File: src/rtl/bist_pkg.sv
// bist_pkg: shared types and constants for the BIST signature checker.
//   state_t    - controller state encoding
//   SIG_W_DEF  - default signature width (matches the MISR output)
//   CLR_CYCLES - number of cycles the MISR clear is held
package bist_pkg;

    localparam int SIG_W_DEF  = 7;
    localparam int CLR_CYCLES = 2;
    localparam int CLR_W      = (CLR_CYCLES < 2) ? 1 : $clog2(CLR_CYCLES);

    typedef enum logic [2:0] {
        S_IDLE   = 3'd0,
        S_CLR    = 3'd1,
        S_RUN    = 3'd2,
        S_SETTLE = 3'd3,
        S_CMP    = 3'd4,
        S_DONE   = 3'd5
    } state_t;

endpackage

File: src/rtl/bist_cycle_cnt.sv
// bist_cycle_cnt: loadable down-counter with a zero flag; stops at zero.
//   clk        - rising-edge clock
//   reset      - asynchronous active-low reset (count cleared to 0)
//   load_i     - load load_val_i (wins over en_i)
//   en_i       - decrement by one when not already zero
//   load_val_i - value loaded on load_i
//   zero_o     - count is zero
module bist_cycle_cnt #(
    parameter int W = 4
) (
    input  logic         clk,
    input  logic         reset,
    input  logic         load_i,
    input  logic         en_i,
    input  logic [W-1:0] load_val_i,
    output logic         zero_o
);

    logic [W-1:0] cnt_q, cnt_d;

    assign zero_o = (cnt_q == '0);

    always_comb begin
        cnt_d = load_i ? load_val_i : (en_i && !zero_o) ? cnt_q - W'(1) : cnt_q;
    end

    always_ff @(posedge clk or negedge reset) begin
        if (!reset) cnt_q <= '0;
        else        cnt_q <= cnt_d;
    end

endmodule

File: src/rtl/bist_sig_check.sv
// bist_sig_check: sequences a MISR (clear, compact, settle) and compares its signature to GOLDEN.
//   clk         - rising-edge clock
//   reset       - asynchronous active-low reset
//   start       - begin a test (honoured only in IDLE or DONE)
//   abort       - return to IDLE from any state, wins over everything
//   misr_sig    - signature from the MISR
//   misr_reset  - active-high MISR clear
//   misr_enable - active-high MISR compaction enable
//   busy        - test in progress
//   done        - test finished, pass/sig_out valid
//   pass        - captured signature equals GOLDEN
//   sig_out     - captured signature
// Optional macro BIST_SIG_CAPTURE_EN: when defined sig_out holds the captured
// signature; when undefined sig_out is tied to 0 and no capture register exists.
// All outputs are registered decodes of the current state, so they trail the
// state register by one cycle; abort and restart clear them on the same edge
// as the state change.
module bist_sig_check
    import bist_pkg::*;
#(
    parameter int               SIG_W      = SIG_W_DEF,
    parameter int               RUN_CYCLES = 5000,
    parameter logic [SIG_W-1:0] GOLDEN     = '0
) (
    input  logic             clk,
    input  logic             reset,
    input  logic             start,
    input  logic             abort,
    input  logic [SIG_W-1:0] misr_sig,
    output logic             misr_reset,
    output logic             misr_enable,
    output logic             busy,
    output logic             done,
    output logic             pass,
    output logic [SIG_W-1:0] sig_out
);

    localparam int CNT_W = (RUN_CYCLES < 1) ? 1 : $clog2(RUN_CYCLES + 1);

    if (RUN_CYCLES < 1) begin : g_bad_run_cycles
        $error("bist_sig_check: RUN_CYCLES must be >= 1");
    end

    state_t           state_q, state_d;
    logic [CLR_W-1:0] clr_q, clr_d;
    logic             misr_reset_q, misr_reset_d;
    logic             misr_enable_q, misr_enable_d;
    logic             busy_q, busy_d;
    logic             done_q, done_d;
    logic             pass_q, pass_d;
    logic             cnt_load, cnt_zero;

    // Counter is loaded with RUN_CYCLES-1 so RUN covers counts RUN_CYCLES-1..0,
    // i.e. exactly RUN_CYCLES cycles, and exits on the zero flag.
    assign cnt_load = (state_q == S_CLR) && (state_d == S_RUN);

    bist_cycle_cnt #(
        .W (CNT_W)
    ) u_run_cnt (
        .clk        (clk),
        .reset      (reset),
        .load_i     (cnt_load),
        .en_i       (state_q == S_RUN),
        .load_val_i (CNT_W'(RUN_CYCLES - 1)),
        .zero_o     (cnt_zero)
    );

    always_comb begin
        state_d = state_q;
        case (state_q)
            S_IDLE, S_DONE: if (start) state_d = S_CLR;
            S_CLR:          if (clr_q == CLR_W'(CLR_CYCLES - 1)) state_d = S_RUN;
            S_RUN:          if (cnt_zero) state_d = S_SETTLE;
            S_SETTLE:       state_d = S_CMP;
            S_CMP:          state_d = S_DONE;
            default:        state_d = S_IDLE;
        endcase
        if (abort) state_d = S_IDLE;
        clr_d         = (state_q == S_CLR && state_d == S_CLR) ? clr_q + CLR_W'(1) : '0;
        misr_reset_d  = !abort && (state_q == S_CLR);
        misr_enable_d = !abort && (state_q == S_RUN);
        busy_d        = !abort && !(state_q == S_IDLE || state_q == S_DONE);
        // done drops on the same edge a restart or abort leaves DONE
        done_d        = (state_q == S_DONE) && (state_d == S_DONE);
        pass_d        = abort ? 1'b0 :
                        (state_q == S_CMP) ? (misr_sig == GOLDEN) :
                        (state_d == S_CLR) ? 1'b0 : pass_q;
    end

    always_ff @(posedge clk or negedge reset) begin
        if (!reset) begin
            state_q       <= S_IDLE;
            clr_q         <= '0;
            misr_reset_q  <= 1'b0;
            misr_enable_q <= 1'b0;
            busy_q        <= 1'b0;
            done_q        <= 1'b0;
            pass_q        <= 1'b0;
        end else begin
            state_q       <= state_d;
            clr_q         <= clr_d;
            misr_reset_q  <= misr_reset_d;
            misr_enable_q <= misr_enable_d;
            busy_q        <= busy_d;
            done_q        <= done_d;
            pass_q        <= pass_d;
        end
    end

    assign misr_reset  = misr_reset_q;
    assign misr_enable = misr_enable_q;
    assign busy        = busy_q;
    assign done        = done_q;
    assign pass        = pass_q;

`ifdef BIST_SIG_CAPTURE_EN
    logic [SIG_W-1:0] sig_q, sig_d;

    always_comb begin
        sig_d = (!abort && state_q == S_CMP) ? misr_sig : sig_q;
    end

    always_ff @(posedge clk or negedge reset) begin
        if (!reset) sig_q <= '0;
        else        sig_q <= sig_d;
    end

    assign sig_out = sig_q;
`else
    assign sig_out = '0;
`endif

endmodule

File: config.mk
export PLATFORM = asap7
export DESIGN_NAME = bist_sig_check
export DESIGN_NICKNAME = d
export VERILOG_FILES = /design/src/rtl/bist_pkg.sv /design/src/rtl/bist_cycle_cnt.sv /design/src/rtl/bist_sig_check.sv
export SDC_FILE = /design/constraint.sdc
export NUM_CORES = 1
export LEC_CHECK = 0
export ABC_AREA = 1
export BUFFER_PORTS_ARGS = -buffer_cell BUFx2_ASAP7_75t_R
export CAP_MARGIN = 20
export CORE_ASPECT_RATIO = 1.5
export CORE_MARGIN = 1
export CORE_UTILIZATION = 50
export CORNER = BC
export CTS_CLUSTER_DIAMETER = 15
export DETAILED_ROUTE_END_ITERATION = 7
export GPL_ROUTABILITY_DRIVEN = 0
export GPL_TIMING_DRIVEN = 0
export PLACE_DENSITY = 0.72
export SLEW_MARGIN = 20
export SYNTH_ARGS = -nofsm -noshare
export SYNTH_HDL_FRONTEND = slang
export SYNTH_SLANG_ARGS = --single-unit
export TNS_END_PERCENT = 30
File: constraint.sdc
# times in ps, capacitances in fF
create_clock -name clk -period 440 [get_ports clk]
set_input_delay 132 -clock clk [delete_from_list [all_inputs] [get_ports clk]]
set_output_delay 132 -clock clk [all_outputs]
set_load 5 [all_outputs]
File: asap7_excerpts/config.mk
# Some lines of asap7/config.mk
# A value set with ?= is a default, which the design's own settings replace.
export DONT_USE_CELLS          = *x1p*_ASAP7* *xp*_ASAP7*
export DONT_USE_CELLS          += SDF* ICG*
export PLACE_DENSITY ?= 0.60
export MIN_ROUTING_LAYER       ?= M2
export MIN_CLK_ROUTING_LAYER   ?= M4
export MAX_ROUTING_LAYER       ?= M7
File: asap7_excerpts/tech.lef
# Some lines of asap7/lef/asap7_tech_1x_201209.lef
LAYER M1
  TYPE ROUTING ;
  DIRECTION VERTICAL ;
  PITCH 0.036 ;
  WIDTH 0.018 ;
END M1
LAYER M2
  TYPE ROUTING ;
  DIRECTION HORIZONTAL ;
  WIDTH 0.018 ;
  PITCH 0.045 0.036 ;
END M2
LAYER M3
  TYPE ROUTING ;
  DIRECTION VERTICAL ;
  PITCH 0.036 ;
  WIDTH 0.018 ;
END M3
LAYER M4
  TYPE ROUTING ;
  DIRECTION HORIZONTAL ;
  PITCH 0.048 ;
  WIDTH 0.024 ;
END M4
LAYER M5
  TYPE ROUTING ;
  DIRECTION VERTICAL ;
  PITCH 0.048 ;
  WIDTH 0.024 ;
END M5
LAYER M6
  TYPE ROUTING ;
  DIRECTION HORIZONTAL ;
  PITCH 0.064 ;
  WIDTH 0.032 ;
END M6
LAYER M7
  TYPE ROUTING ;
  DIRECTION VERTICAL ;
  PITCH 0.064 ;
  WIDTH 0.032 ;
  TYPE ROUTING ;
  DIRECTION VERTICAL ;
END M7
# Some lines of asap7/lef/asap7sc7p5t_28_R_1x_220121a.lef
SITE asap7sc7p5t
  CLASS CORE ;
  SIZE 0.054 BY 0.270 ;
END asap7sc7p5t
File: asap7_excerpts/setRC.tcl
# Some lines of asap7/setRC.tcl
# kohm/um and fF/um, for estimates until the routed wires are extracted.
set_layer_rc -layer M2 -resistance 4.62311E-02 -capacitance 1.84542E-01
set_layer_rc -layer M3 -resistance 3.63251E-02 -capacitance 1.53955E-01
set_layer_rc -layer M4 -resistance 2.03083E-02 -capacitance 1.89434E-01
set_layer_rc -layer M5 -resistance 1.93005E-02 -capacitance 1.71593E-01
set_layer_rc -layer M6 -resistance 1.18619E-02 -capacitance 1.76146E-01
set_layer_rc -layer M7 -resistance 1.25311E-02 -capacitance 1.47030E-01
set_wire_rc -signal -resistance 3.23151E-02 -capacitance 1.73323E-01
set_wire_rc -clock -resistance 5.13971E-02 -capacitance 1.44549E-01
File: asap7_excerpts/cells.lib
/* Parts of the Liberty data used for synthesis and timing (excerpt, values as in the source). It
   holds, for a selection of cell families, the type with the most total area after synthesis (run
   1). Some cells of the worst setup path after layout (run 1) are included. Some of that path's
   arcs have their delay table, with only the index points near the path's slews and loads. Units
   and nominal conditions, the same in each file, are given once. Everything else is left out. */
/* asap7/lib/NLDM/asap7sc7p5t_INVBUF_RVT_FF_nldm_220122.lib.gz */
library (asap7sc7p5t_INVBUF_RVT_FF_nldm_211120) {
  delay_model : table_lookup;
  capacitive_load_unit (1,ff);
  leakage_power_unit : "1pW";
  time_unit : "1ps";
  voltage_unit : "1V";
  nom_temperature : 0;
  nom_voltage : 0.77;
  operating_conditions (PVT_0P77V_0C) {
    process : 1;
    temperature : 0;
    voltage : 0.77;
  }
  lu_table_template (delay_template_7x7_x1) {
    variable_1 : input_net_transition;
    variable_2 : total_output_net_capacitance;
  }
  cell (BUFx2_ASAP7_75t_R) {
    area : 0.0729;
    pin (Y) {
      direction : output;
      function : "A";
      max_capacitance : 92.16;
      timing () {
        related_pin : "A";
        timing_sense : positive_unate;
        timing_type : combinational;
        cell_rise (delay_template_7x7_x1) {
          index_1 ("5, 10, 20, 40");
          index_2 ("1.44, 2.88, 5.76");
          values ( \
            "12.833, 15.1458, 19.2469", \
            "14.375, 16.6819, 20.7855", \
            "17.1077, 19.4002, 23.4934", \
            "20.8177, 23.184, 27.2907" \
          );
        }
      }
    }
    pin (A) {
      direction : input;
      capacitance : 0.577042;
      rise_capacitance : 0.577042;
      fall_capacitance : 0.576706;
    }
  }
  cell (INVx1_ASAP7_75t_R) {
    area : 0.04374;
    pin (Y) {
      direction : output;
      function : "!A";
      max_capacitance : 46.08;
      timing () {
        related_pin : "A";
        timing_sense : negative_unate;
        timing_type : combinational;
        cell_rise (delay_template_7x7_x1) {
          index_1 ("10, 20, 40");
          index_2 ("1.44, 2.88");
          values ( \
            "8.77241, 12.5882", \
            "11.5546, 16.0743", \
            "15.3862, 21.4407" \
          );
        }
      }
    }
    pin (A) {
      direction : input;
      capacitance : 0.683716;
      rise_capacitance : 0.683678;
      fall_capacitance : 0.683716;
    }
  }
}
/* asap7/lib/NLDM/asap7sc7p5t_OA_RVT_FF_nldm_211120.lib.gz */
library (asap7sc7p5t_OA_RVT_FF_nldm_211120) {
  cell (OAI21x1_ASAP7_75t_R) {
    area : 0.11664;
    leakage_power () {
      value : 91.5746;
    }
    pin (Y) {
      direction : output;
      function : "(!A1 * !A2) + (!B)";
      max_capacitance : 46.08;
    }
    pin (A1) {
      direction : input;
      capacitance : 1.23921;
      rise_capacitance : 1.23921;
      fall_capacitance : 1.22492;
    }
    pin (A2) {
      direction : input;
      capacitance : 1.07892;
      rise_capacitance : 1.07761;
      fall_capacitance : 1.07892;
    }
    pin (B) {
      direction : input;
      capacitance : 1.37889;
      rise_capacitance : 1.37827;
      fall_capacitance : 1.37889;
    }
  }
}
/* asap7/lib/NLDM/asap7sc7p5t_SIMPLE_RVT_FF_nldm_211120.lib.gz */
library (asap7sc7p5t_SIMPLE_RVT_FF_nldm_250407) {
  cell (NAND2x1_ASAP7_75t_R) {
    area : 0.08748;
    cell_leakage_power : 73.0228;
    leakage_power () {
      value : 73.0228;
    }
    pin (Y) {
      direction : output;
      function : "(!A) + (!B)";
      max_capacitance : 46.08;
    }
    pin (A) {
      direction : input;
      capacitance : 1.07898;
      rise_capacitance : 1.07898;
      fall_capacitance : 1.04531;
    }
    pin (B) {
      direction : input;
      capacitance : 1.08055;
      rise_capacitance : 1.07894;
      fall_capacitance : 1.08055;
    }
  }
}
/* asap7/lib/NLDM/asap7sc7p5t_SEQ_RVT_FF_nldm_220123.lib */
library (asap7sc7p5t_SEQ_RVT_FF_nldm_220123) {
  lu_table_template (delay_template_7x7) {
    variable_1 : input_net_transition;
    variable_2 : total_output_net_capacitance;
  }
  cell (DFFASRHQNx1_ASAP7_75t_R) {
    area : 0.37908;
    leakage_power () {
      value : 190.671;
    }
    pin (QN) {
      direction : output;
      function : "IQN";
      max_capacitance : 46.08;
      timing () {
        related_pin : "CLK";
        timing_sense : non_unate;
        timing_type : rising_edge;
        cell_fall (delay_template_7x7) {
          index_1 ("20, 40");
          index_2 ("0.72, 1.44");
          values ( \
            "40.8568, 44.7739", \
            "45.0069, 48.9207" \
          );
        }
      }
    }
    pin (CLK) {
      direction : input;
      capacitance : 0.503152;
      rise_capacitance : 0.503152;
      fall_capacitance : 0.502958;
    }
    pin (D) {
      direction : input;
      capacitance : 0.623429;
      rise_capacitance : 0.623429;
      fall_capacitance : 0.620511;
    }
    pin (RESETN) {
      direction : input;
      capacitance : 0.802909;
      rise_capacitance : 0.802909;
      fall_capacitance : 0.800303;
    }
    pin (SETN) {
      direction : input;
      capacitance : 1.16446;
      rise_capacitance : 1.16211;
      fall_capacitance : 1.16446;
    }
    ff (IQN,IQNN) {
      clear : "!SETN";
      clocked_on : "CLK";
      next_state : "!D";
      preset : "!RESETN";
    }
  }
}
# Cells and area after synthesis (run 1), for the excerpt's cell types
# synth_cell_usage
lib_cell	count	area_um2
DFFASRHQNx1	22	8.340
NAND2x1	29	2.537
OAI21x1	11	1.283
INVx1	24	1.050
BUFx2	9	0.656
other types (23)	62	7.392
all cells	157	21.258

# Worst setup path after layout (run 1), arc by arc
# With extracted wires. A load is pins plus wire; the timer also models wire resistance, so a delay can differ from the table's value at that load.
# layout_path_start
path_kind	register to output
launch_clock_arrival_ps	36.0
# layout_path_arcs
lib_cell	arc	edges	wire_delay_in_ps	in_slew_ps	load_cap_fF	cell_delay_ps	out_arrival_ps
DFFASRHQNx1	CLK -> QN	rise -> fall	0.0	28.8	0.75	42.8	78.8
INVx1	A -> Y	fall -> rise	0.1	14.3	2.20	12.0	90.9
BUFx2	A -> Y	rise -> rise	0.1	16.8	5.26	21.7	112.7
# layout_path_end
arrival_time_ps	113.2
required_ps	308.0
slack_ps	194.8

==> impl_metrics.xml, run 1 <==
<?xml version="1.0" encoding="UTF-8"?>
<metrics>
  <group name="run_status">
    <metric name="status" unit="">completed</metric>
  </group>
  <group name="pwr">
    <metric name="pwr-share-clk" unit="%">15.0</metric>
    <metric name="power_per_cell_area" unit="mW/mm^2">9130</metric>
    <metric name="leakagePower" unit="nW">12.8</metric>
    <metric name="p_comb_share" unit="%">39.3</metric>
    <metric name="seq_power_share" unit="%">45.7</metric>
    <metric name="net-switching-power" unit="mW">0.0967</metric>
    <metric name="p_int" unit="mW">0.136</metric>
    <metric name="peakVddDrop" unit="V">0.00351</metric>
    <metric name="swShare" unit="%">41.5</metric>
    <metric name="total_power" unit="mW">0.233</metric>
  </group>
  <group name="clock_network">
    <metric name="htree_levels" unit="">1</metric>
    <metric name="cts_tree" unit="">done</metric>
    <metric name="cts-root-to-sink-buffers" unit="">2</metric>
    <metric name="numCtsBuffers" unit="">3</metric>
    <metric name="clkLatencyLatePin" unit="ps">36</metric>
    <metric name="worst_setup_hold_path_clk_slew" unit="ps">29</metric>
    <metric name="post_cts_resize_count" unit="">0</metric>
    <metric name="clk_root_buffer_cell" unit="">BUFx2</metric>
    <metric name="postCtsSetupBuffers" unit="">0</metric>
    <metric name="numClockSinks" unit="">22</metric>
    <metric name="holdBufCountCts" unit="">0</metric>
  </group>
  <group name="synth">
    <metric name="synth_warnings" unit="">1</metric>
    <metric name="yosysSeqAreaShare" unit="%">39.2</metric>
    <metric name="mappedNetlistArea" unit="sq um">21.3</metric>
    <metric name="synthCells" unit="">157</metric>
    <metric name="syn-mean-instance-area" unit="sq um">0.135</metric>
    <metric name="synth_seq_cells" unit="">22</metric>
    <metric name="unique_cell_type_count_in_the_yosys_netlist" unit="">28</metric>
  </group>
  <group name="sta">
    <metric name="slew_headroom" unit="%">76.3</metric>
    <metric name="max_slew.worst_pin.slew" unit="ps">75.9</metric>
    <metric name="finalSetupTns" unit="ps">0</metric>
    <metric name="slew_viol_final" unit="">0</metric>
    <metric name="layout_worst_path_cycle_share" unit="%">55.7</metric>
    <metric name="clock_period_minus_final_worst_setup_slack" unit="ps">245</metric>
    <metric name="rsz0062_at_grt" unit="">no</metric>
    <metric name="setup_viol_count_final" unit="">0</metric>
    <metric name="final_hold_viol_count" unit="">0</metric>
    <metric name="highest_attainable_clock_frequency" unit="GHz">4.08</metric>
    <metric name="worst_hold_slack" unit="ps">38.2</metric>
    <metric name="finClkSkew" unit="ps">3.18</metric>
  </group>
  <group name="setup_path">
    <metric name="timing.critical_path.slowest_stage_cell" unit="">DFFASRHQNx1</metric>
    <metric name="crit_path_cell_trace" unit="">INVx1 -&gt; BUFx2</metric>
    <metric name="worst_setup_path_start_kind" unit="">register</metric>
    <metric name="timing.critical_path.max_delay_family" unit="">flip-flops</metric>
    <metric name="end_kind" unit="">output pin</metric>
    <metric name="worst-endpoint-arrival" unit="ps">113</metric>
    <metric name="critPathBufInv" unit="">2</metric>
    <metric name="critical_path_class" unit="">register to output pin</metric>
    <metric name="path_max_fanout" unit="">2</metric>
    <metric name="timing.critical_path.slowest_cell_delay" unit="ps">43</metric>
    <metric name="cp.required" unit="ps">308</metric>
  </group>
  <group name="die">
    <metric name="fp.dieH" unit="microns">9.99</metric>
    <metric name="fp.dieW" unit="microns">7.32</metric>
    <metric name="std_cell_rows" unit="">29</metric>
    <metric name="standard_cell_core_area" unit="sq um">41.4</metric>
    <metric name="floorplan.io_pins" unit="">23</metric>
    <metric name="fp.dieArea" unit="sq um">73.1</metric>
    <metric name="start_util" unit="%">51.3</metric>
  </group>
  <group name="routing">
    <metric name="detail_route.wl_per_cell" unit="microns">1.31</metric>
    <metric name="drc_errors" unit="">0</metric>
    <metric name="via_per_inst" unit="">5.20</metric>
    <metric name="detail-route-antenna-nets" unit="">0</metric>
    <metric name="totalWireLength" unit="microns">342</metric>
    <metric name="dr.pass1.iters" unit="">3</metric>
    <metric name="num_vias" unit="">1356</metric>
    <metric name="detail_route.iter0.violations" unit="">28</metric>
  </group>
  <group name="finish">
    <metric name="final_net_count" unit="">215</metric>
    <metric name="fin_util" unit="%">61.6</metric>
    <metric name="final_layout_size_suffix_gt1_share" unit="%">26.1</metric>
    <metric name="antenna-diode-count" unit="">0</metric>
    <metric name="area.growth.synth_to_final" unit="%">20.0</metric>
    <metric name="final_design_area_no_fill" unit="sq um">25.5</metric>
    <metric name="fillers" unit="">213</metric>
  </group>
  <group name="job">
    <metric name="maxCapViolCount" unit="">0</metric>
  </group>
  <group name="grt">
    <metric name="groute.usage.overall" unit="%">6.33</metric>
    <metric name="global_route_wire_length_before_repair" unit="microns">583</metric>
    <metric name="first_global_vias" unit="">1402</metric>
    <metric name="grt-ovfl-total" unit="">0</metric>
    <metric name="grt_start_max_net_pins" unit="">23</metric>
  </group>
  <group name="placed_design">
    <metric name="hpwl" unit="microns">286</metric>
    <metric name="dpl-instance-area" unit="sq um">25.2</metric>
    <metric name="port-buffer-count" unit="">15</metric>
  </group>
  <group name="min_path">
    <metric name="hold_path_class" unit="">register to register</metric>
  </group>
</metrics>
worst paths after layout:
kind / from / endpoint / slack [ps] / cells after the start
max in group asynchronous: reset / u_run_cnt.cnt_q[7] / 320 / 1
hold / removal: u_run_cnt.cnt_q[12] / u_run_cnt.cnt_q[12] / 38 / 1
setup reg to reg: u_run_cnt.cnt_q[8] / u_run_cnt.cnt_q[1] / 233 / 7
setup / recovery: pass / pass / 195 / 2
min in group asynchronous: reset / u_run_cnt.cnt_q[2] / 101 / 1
hold reg to reg: u_run_cnt.cnt_q[12] / u_run_cnt.cnt_q[12] / 38 / 1
layout by cell type, fill, tap and decap left out:
| cell type | instances |
|---|---|
| NAND2x1 | 29 |
| BUFx2 | 27 |
| INVx1 | 24 |
| DFFASRHQNx1 | 22 |
| TIEHIx1 | 22 |
| OAI21x1 | 11 |
| AOI21x1 | 10 |
| TIELOx1 | 7 |
| NAND2x2 | 6 |
| NOR2x1 | 6 |
| NOR2x2 | 4 |
| AND3x1 | 4 |
| OR4x1 | 4 |
| XOR2x2 | 4 |
| AND2x2 | 3 |
| NOR3x1 | 3 |
| NAND3x1 | 3 |
| INVx3 | 2 |
| AO21x1 | 2 |
| OR3x1 | 2 |
| OA21x2 | 1 |
| AO31x2 | 1 |
| BUFx6f | 1 |
| AND4x1 | 1 |
| INVx2 | 1 |
| INVx4 | 1 |
| OR2x2 | 1 |
| NAND3x2 | 1 |
cells in the mapped netlist (all sizes together):
cell type / n / area [sq um]
BUF: 10 / 0.802
AND3: 4 / 0.350
NOR2: 10 / 1.11
NOR3: 3 / 0.481
AND4: 1 / 0.102
TIEHI: 1 / 0.0437
OAI21: 11 / 1.28
DFFASRHQN: 22 / 8.34
INV: 27 / 1.27
OR4: 4 / 0.408
OR2: 1 / 0.0875
NAND3: 4 / 0.773
OR3: 2 / 0.175
TIELO: 1 / 0.0437
AOI21: 10 / 1.17
OA21: 1 / 0.102
XOR2: 4 / 0.642
NAND2: 35 / 3.41
AND2: 3 / 0.262
AO21: 2 / 0.175
AO31: 1 / 0.233
worst register-to-register path: stages, from the launching register on:
cell         delay [ps]
DFFASRHQNx1          59
NAND2x1              22
NOR2x1               18
NAND2x1              16
OAI21x1              20
BUFx6f               26
OR2x2                23
NAND3x2               9
cells by family after synthesis:
kind of cell,synth area share [%]
buffers and inverters,9.74
AOI/OAI and AO/OA,13.9
and+or+nand+nor,33.7
other,0.412
DFF,39.2
xor gates and xnor gates,3.02
final cells by class:
type | instances | area, sq um | share of cell area, %
clock buffers | 3 | 0.219 | 0.857
flip-flops and latches | 22 | 8.34 | 32.7
tie cells | 29 | 1.27 | 4.97
multi-input cells | 96 | 10.8 | 42.2
well taps | 58 | 1.69 | 6.63
clock inverters | 1 | 0.0729 | 0.286
inverters | 27 | 1.27 | 4.97
repair buffers | 15 | 1.09 | 4.29
plain buffers | 10 | 0.802 | 3.14
metrics by stage:
stage | setup slack, ps | cells
after floorplan | 202 | 184
after global placement | 171 | 257
after detailed placement | 171 | 257
after CTS | 194 | 261
after global routing | 189 | 261
final | 195 | 261
layer usage:
metal	part of all wire [%]	wire length (microns)	track usage (%)	vias to the layer above
M7	0	0	0	-
M6	0	0	0	0
M5	3.8	13	2.66	0
M4	6.7	23	2.07	18
M3	59	203	15.0	58
M2	30	101	10.6	738
M1	-	-	-	542
sequential cells by signal (all words and copies together) (netlist names):
name and cells:
u_run_cnt.cnt_q 13, misr_reset 1, pass 1, clr_q 1, done 1, state_q 3, misr_enable 1, busy 1
power groups by stage:
| stage | Sequential (mW) | Combinational [mW] | Clock (mW) |
|---|---|---|---|
| after floorplan | 0.107 | 0.0819 | 0 |
| after CTS | 0.107 | 0.0918 | 0.0358 |
| after detailed placement | 0.109 | 0.0915 | 0 |
| after global routing | 0.108 | 0.0958 | 0.0374 |
| after global placement | 0.108 | 0.0899 | 0 |
| final | 0.106 | 0.0915 | 0.0349 |
(Power assumes the default switching activity.)
==> run 2: changes to the inputs <==
--- a/config.mk
+++ b/config.mk
@@ -16,7 +16,7 @@
 export DETAILED_ROUTE_END_ITERATION = 7
 export GPL_ROUTABILITY_DRIVEN = 0
 export GPL_TIMING_DRIVEN = 0
-export PLACE_DENSITY = 0.72
+export PLACE_DENSITY = 0.75
 export SLEW_MARGIN = 20
 export SYNTH_ARGS = -nofsm -noshare
 export SYNTH_HDL_FRONTEND = slang
==> constraint.sdc (replaced) <==
# times in ps, capacitances in fF
create_clock -name clk -period 200 [get_ports clk]
set_input_delay 60 -clock clk [delete_from_list [all_inputs] [get_ports clk]]
set_output_delay 60 -clock clk [all_outputs]
set_load 5 [all_outputs]
==> run 2 against run 1 <==
- clock skew is essentially flat
- critical endpoint is now u_run_cnt.cnt_q[1]
- critical path depth grew 5
- total power grew 130%
- via count grew 2.4%
- worst hold slack lost 7.0 ps
- register-to-register slack lost 230 ps
- sequential cell count is the same
- die area is the same
- sequential power grew 120%
- largest cell class unchanged
- critical path type is now register to register
- routed wire length grew 2.9%
- global-route usage is essentially flat
==> impl_metrics.xml, run 2 (synthesis gave the netlist of run 1 again) <==
<?xml version="1.0" encoding="UTF-8"?>
<metrics>
  <group name="routing">
    <metric name="detail-route-antenna-nets" unit="">0</metric>
    <metric name="via_per_inst" unit="">5.10</metric>
    <metric name="num_vias" unit="">1388</metric>
    <metric name="m3WireLength" unit="microns">206</metric>
    <metric name="detail_route.iter0.violations" unit="">27</metric>
    <metric name="drc_errors" unit="">0</metric>
    <metric name="m2_length" unit="microns">111</metric>
    <metric name="dr.pass1.iters" unit="">2</metric>
    <metric name="detail_route.wl_per_cell" unit="microns">1.29</metric>
    <metric name="detailroute.wirelength.m4" unit="microns">22</metric>
    <metric name="totalWireLength" unit="microns">352</metric>
  </group>
  <group name="grt">
    <metric name="global_route_wire_length_before_repair" unit="microns">589</metric>
    <metric name="grt-ovfl-total" unit="">0</metric>
    <metric name="grt_start_max_net_pins" unit="">23</metric>
    <metric name="groute.usage.overall" unit="%">6.36</metric>
    <metric name="first_global_vias" unit="">1417</metric>
  </group>
  <group name="clock_network">
    <metric name="clkLatencyLatePin" unit="ps">35</metric>
    <metric name="clk_root_buffer_cell" unit="">BUFx2</metric>
    <metric name="cts-root-to-sink-buffers" unit="">2</metric>
    <metric name="numCtsBuffers" unit="">3</metric>
    <metric name="numClockSinks" unit="">22</metric>
    <metric name="holdBufCountCts" unit="">0</metric>
    <metric name="post_cts_resize_count" unit="">0</metric>
    <metric name="worst_setup_hold_path_clk_slew" unit="ps">26</metric>
    <metric name="cts_tree" unit="">done</metric>
    <metric name="htree_levels" unit="">1</metric>
  </group>
  <group name="setup_path">
    <metric name="critPathBufInv" unit="">1</metric>
    <metric name="cp.required" unit="ps">224</metric>
    <metric name="crit_path_cell_trace" unit="">NAND2x1 -&gt; NOR2x2 -&gt; NAND2x2 -&gt; OAI21x1 -&gt; BUFx6f -&gt; OR2x2 -&gt; NAND3x2</metric>
    <metric name="critical_path_class" unit="">register to register</metric>
    <metric name="worst-endpoint-arrival" unit="ps">217</metric>
    <metric name="timing.critical_path.max_delay_family" unit="">simple AND/OR/NAND/NOR gates</metric>
    <metric name="timing.critical_path.slowest_cell_delay" unit="ps">52</metric>
    <metric name="end_kind" unit="">register</metric>
    <metric name="path_max_fanout" unit="">10</metric>
    <metric name="timing.critical_path.slowest_stage_cell" unit="">DFFASRHQNx1</metric>
    <metric name="worst_setup_path_start_kind" unit="">register</metric>
  </group>
  <group name="sta">
    <metric name="rsz0062_at_grt" unit="">no</metric>
    <metric name="final_hold_viol_count" unit="">0</metric>
    <metric name="max_slew.worst_pin.slew" unit="ps">76.0</metric>
    <metric name="layout_worst_path_cycle_share" unit="%">96.3</metric>
    <metric name="finClkSkew" unit="ps">3.23</metric>
    <metric name="slew_viol_final" unit="">0</metric>
    <metric name="finalSetupTns" unit="ps">0</metric>
    <metric name="setup_viol_count_final" unit="">0</metric>
    <metric name="clock_period_minus_final_worst_setup_slack" unit="ps">193</metric>
    <metric name="slew_headroom" unit="%">76.2</metric>
    <metric name="highest_attainable_clock_frequency" unit="GHz">5.19</metric>
  </group>
  <group name="finish">
    <metric name="final_design_area_no_fill" unit="sq um">26.5</metric>
    <metric name="flip_flop_count_of_the_largest_register_after_layout" unit="">13</metric>
    <metric name="antenna-diode-count" unit="">0</metric>
    <metric name="top_regs" unit="">u_run_cnt.cnt_q: 13 flops, state_q: 3 flops</metric>
    <metric name="area.growth.synth_to_final" unit="%">24.6</metric>
    <metric name="max_flop_register" unit="">u_run_cnt.cnt_q</metric>
    <metric name="layout_commonest_cell" unit="">NAND2x1</metric>
    <metric name="layout.cells.most_common_list" unit="">NAND2x1, BUFx2, INVx1</metric>
    <metric name="final_layout_size_suffix_gt1_share" unit="%">29.9</metric>
    <metric name="final_net_count" unit="">227</metric>
  </group>
  <group name="pwr">
    <metric name="leakagePower" unit="nW">14.1</metric>
    <metric name="peakVddDrop" unit="V">0.00828</metric>
    <metric name="power_per_cell_area" unit="mW/mm^2">20500</metric>
  </group>
  <group name="run_status">
    <metric name="status" unit="">completed</metric>
  </group>
  <group name="die">
    <metric name="fp.dieH" unit="microns">9.99</metric>
    <metric name="start_util" unit="%">51.3</metric>
    <metric name="fp.dieW" unit="microns">7.32</metric>
    <metric name="std_cell_rows" unit="">29</metric>
    <metric name="standard_cell_core_area" unit="sq um">41.4</metric>
    <metric name="fp.dieArea" unit="sq um">73.1</metric>
    <metric name="floorplan.io_pins" unit="">23</metric>
  </group>
  <group name="placed_design">
    <metric name="port-buffer-count" unit="">15</metric>
    <metric name="hpwl" unit="microns">283</metric>
    <metric name="dpl-instance-area" unit="sq um">25.2</metric>
  </group>
  <group name="job">
    <metric name="maxCapViolCount" unit="">0</metric>
  </group>
  <group name="min_path">
    <metric name="hold_path_class" unit="">input port to async pin</metric>
  </group>
</metrics>
run 2: cell types whose count changed in the layout (fill, tap and decap cells not counted):
cell,change
BUFx3,+12
INVx3,-1
run 2: layout make-up:
class                   count  area, sq um
clock buffers               3        0.219
tie cells                  29         1.27
fillers                   237         14.9
flip-flops and latches     22         8.34
multi-input cells          96         10.8
well taps                  58         1.69
inverters                  27         1.27
plain buffers              10        0.802
repair buffers             27         2.14
run 2: timing repair:
item / 4_1_cts / 5_1_grt
pin swaps: 1 / 3
endpoints found under the hold margin: 0 / 0
setup buffers: 1 / 11
endpoints found under the setup margin: 4 / 10
run 2: layer usage:
layer	global-route usage [%]	vias up	share of wire (%)
M1	-	565	-
M2	11.2	763	32
M3	15.0	44	59
M4	2.01	16	6.3
M5	2.21	0	3.1
M6	0	0	0
M7	0	-	0
run 2: path summary, 6_finish.rpt:
check	start	endpoint	slack, ps	cells past startpoint
min in group clk	abort	misr_reset	37	2
worst min-delay path	reset	u_run_cnt.cnt_q[6]	31	1
worst max register to register	u_run_cnt.cnt_q[3]	u_run_cnt.cnt_q[1]	7	7
max in group asynchronous	reset	u_run_cnt.cnt_q[8]	151	1
worst max-delay path	u_run_cnt.cnt_q[3]	u_run_cnt.cnt_q[1]	7	7
worst min register to register	u_run_cnt.cnt_q[12]	u_run_cnt.cnt_q[12]	38	1
run 2: power breakdown:
group / internal, mW / switching [mW] / leakage (nW)
sequential: 0.189 / 0.0393 / 2.49
clock: 0.0206 / 0.0475 / 0.130
combinational: 0.118 / 0.130 / 11.5
total: 0.327 / 0.217 / 14.1
run 2: stage by stage:
stage | util (%) | hold slack (ps) | total power, mW | std cells | setup slack [ps]
5_1_grt | 63.9 | 31.8 | 0.562 | 272 | 1.24
3_3_place_gp | 60.9 | 37.0 | 0.435 | 257 | 0.383
2_1_floorplan | - | 36.1 | 0.416 | 184 | 11.2
4_1_cts | 61.6 | 32.2 | 0.509 | 261 | 1.90
6_report | 63.9 | 31.2 | 0.544 | 272 | 7.36
3_5_place_dp | 60.9 | 37.7 | 0.442 | 257 | -0.866
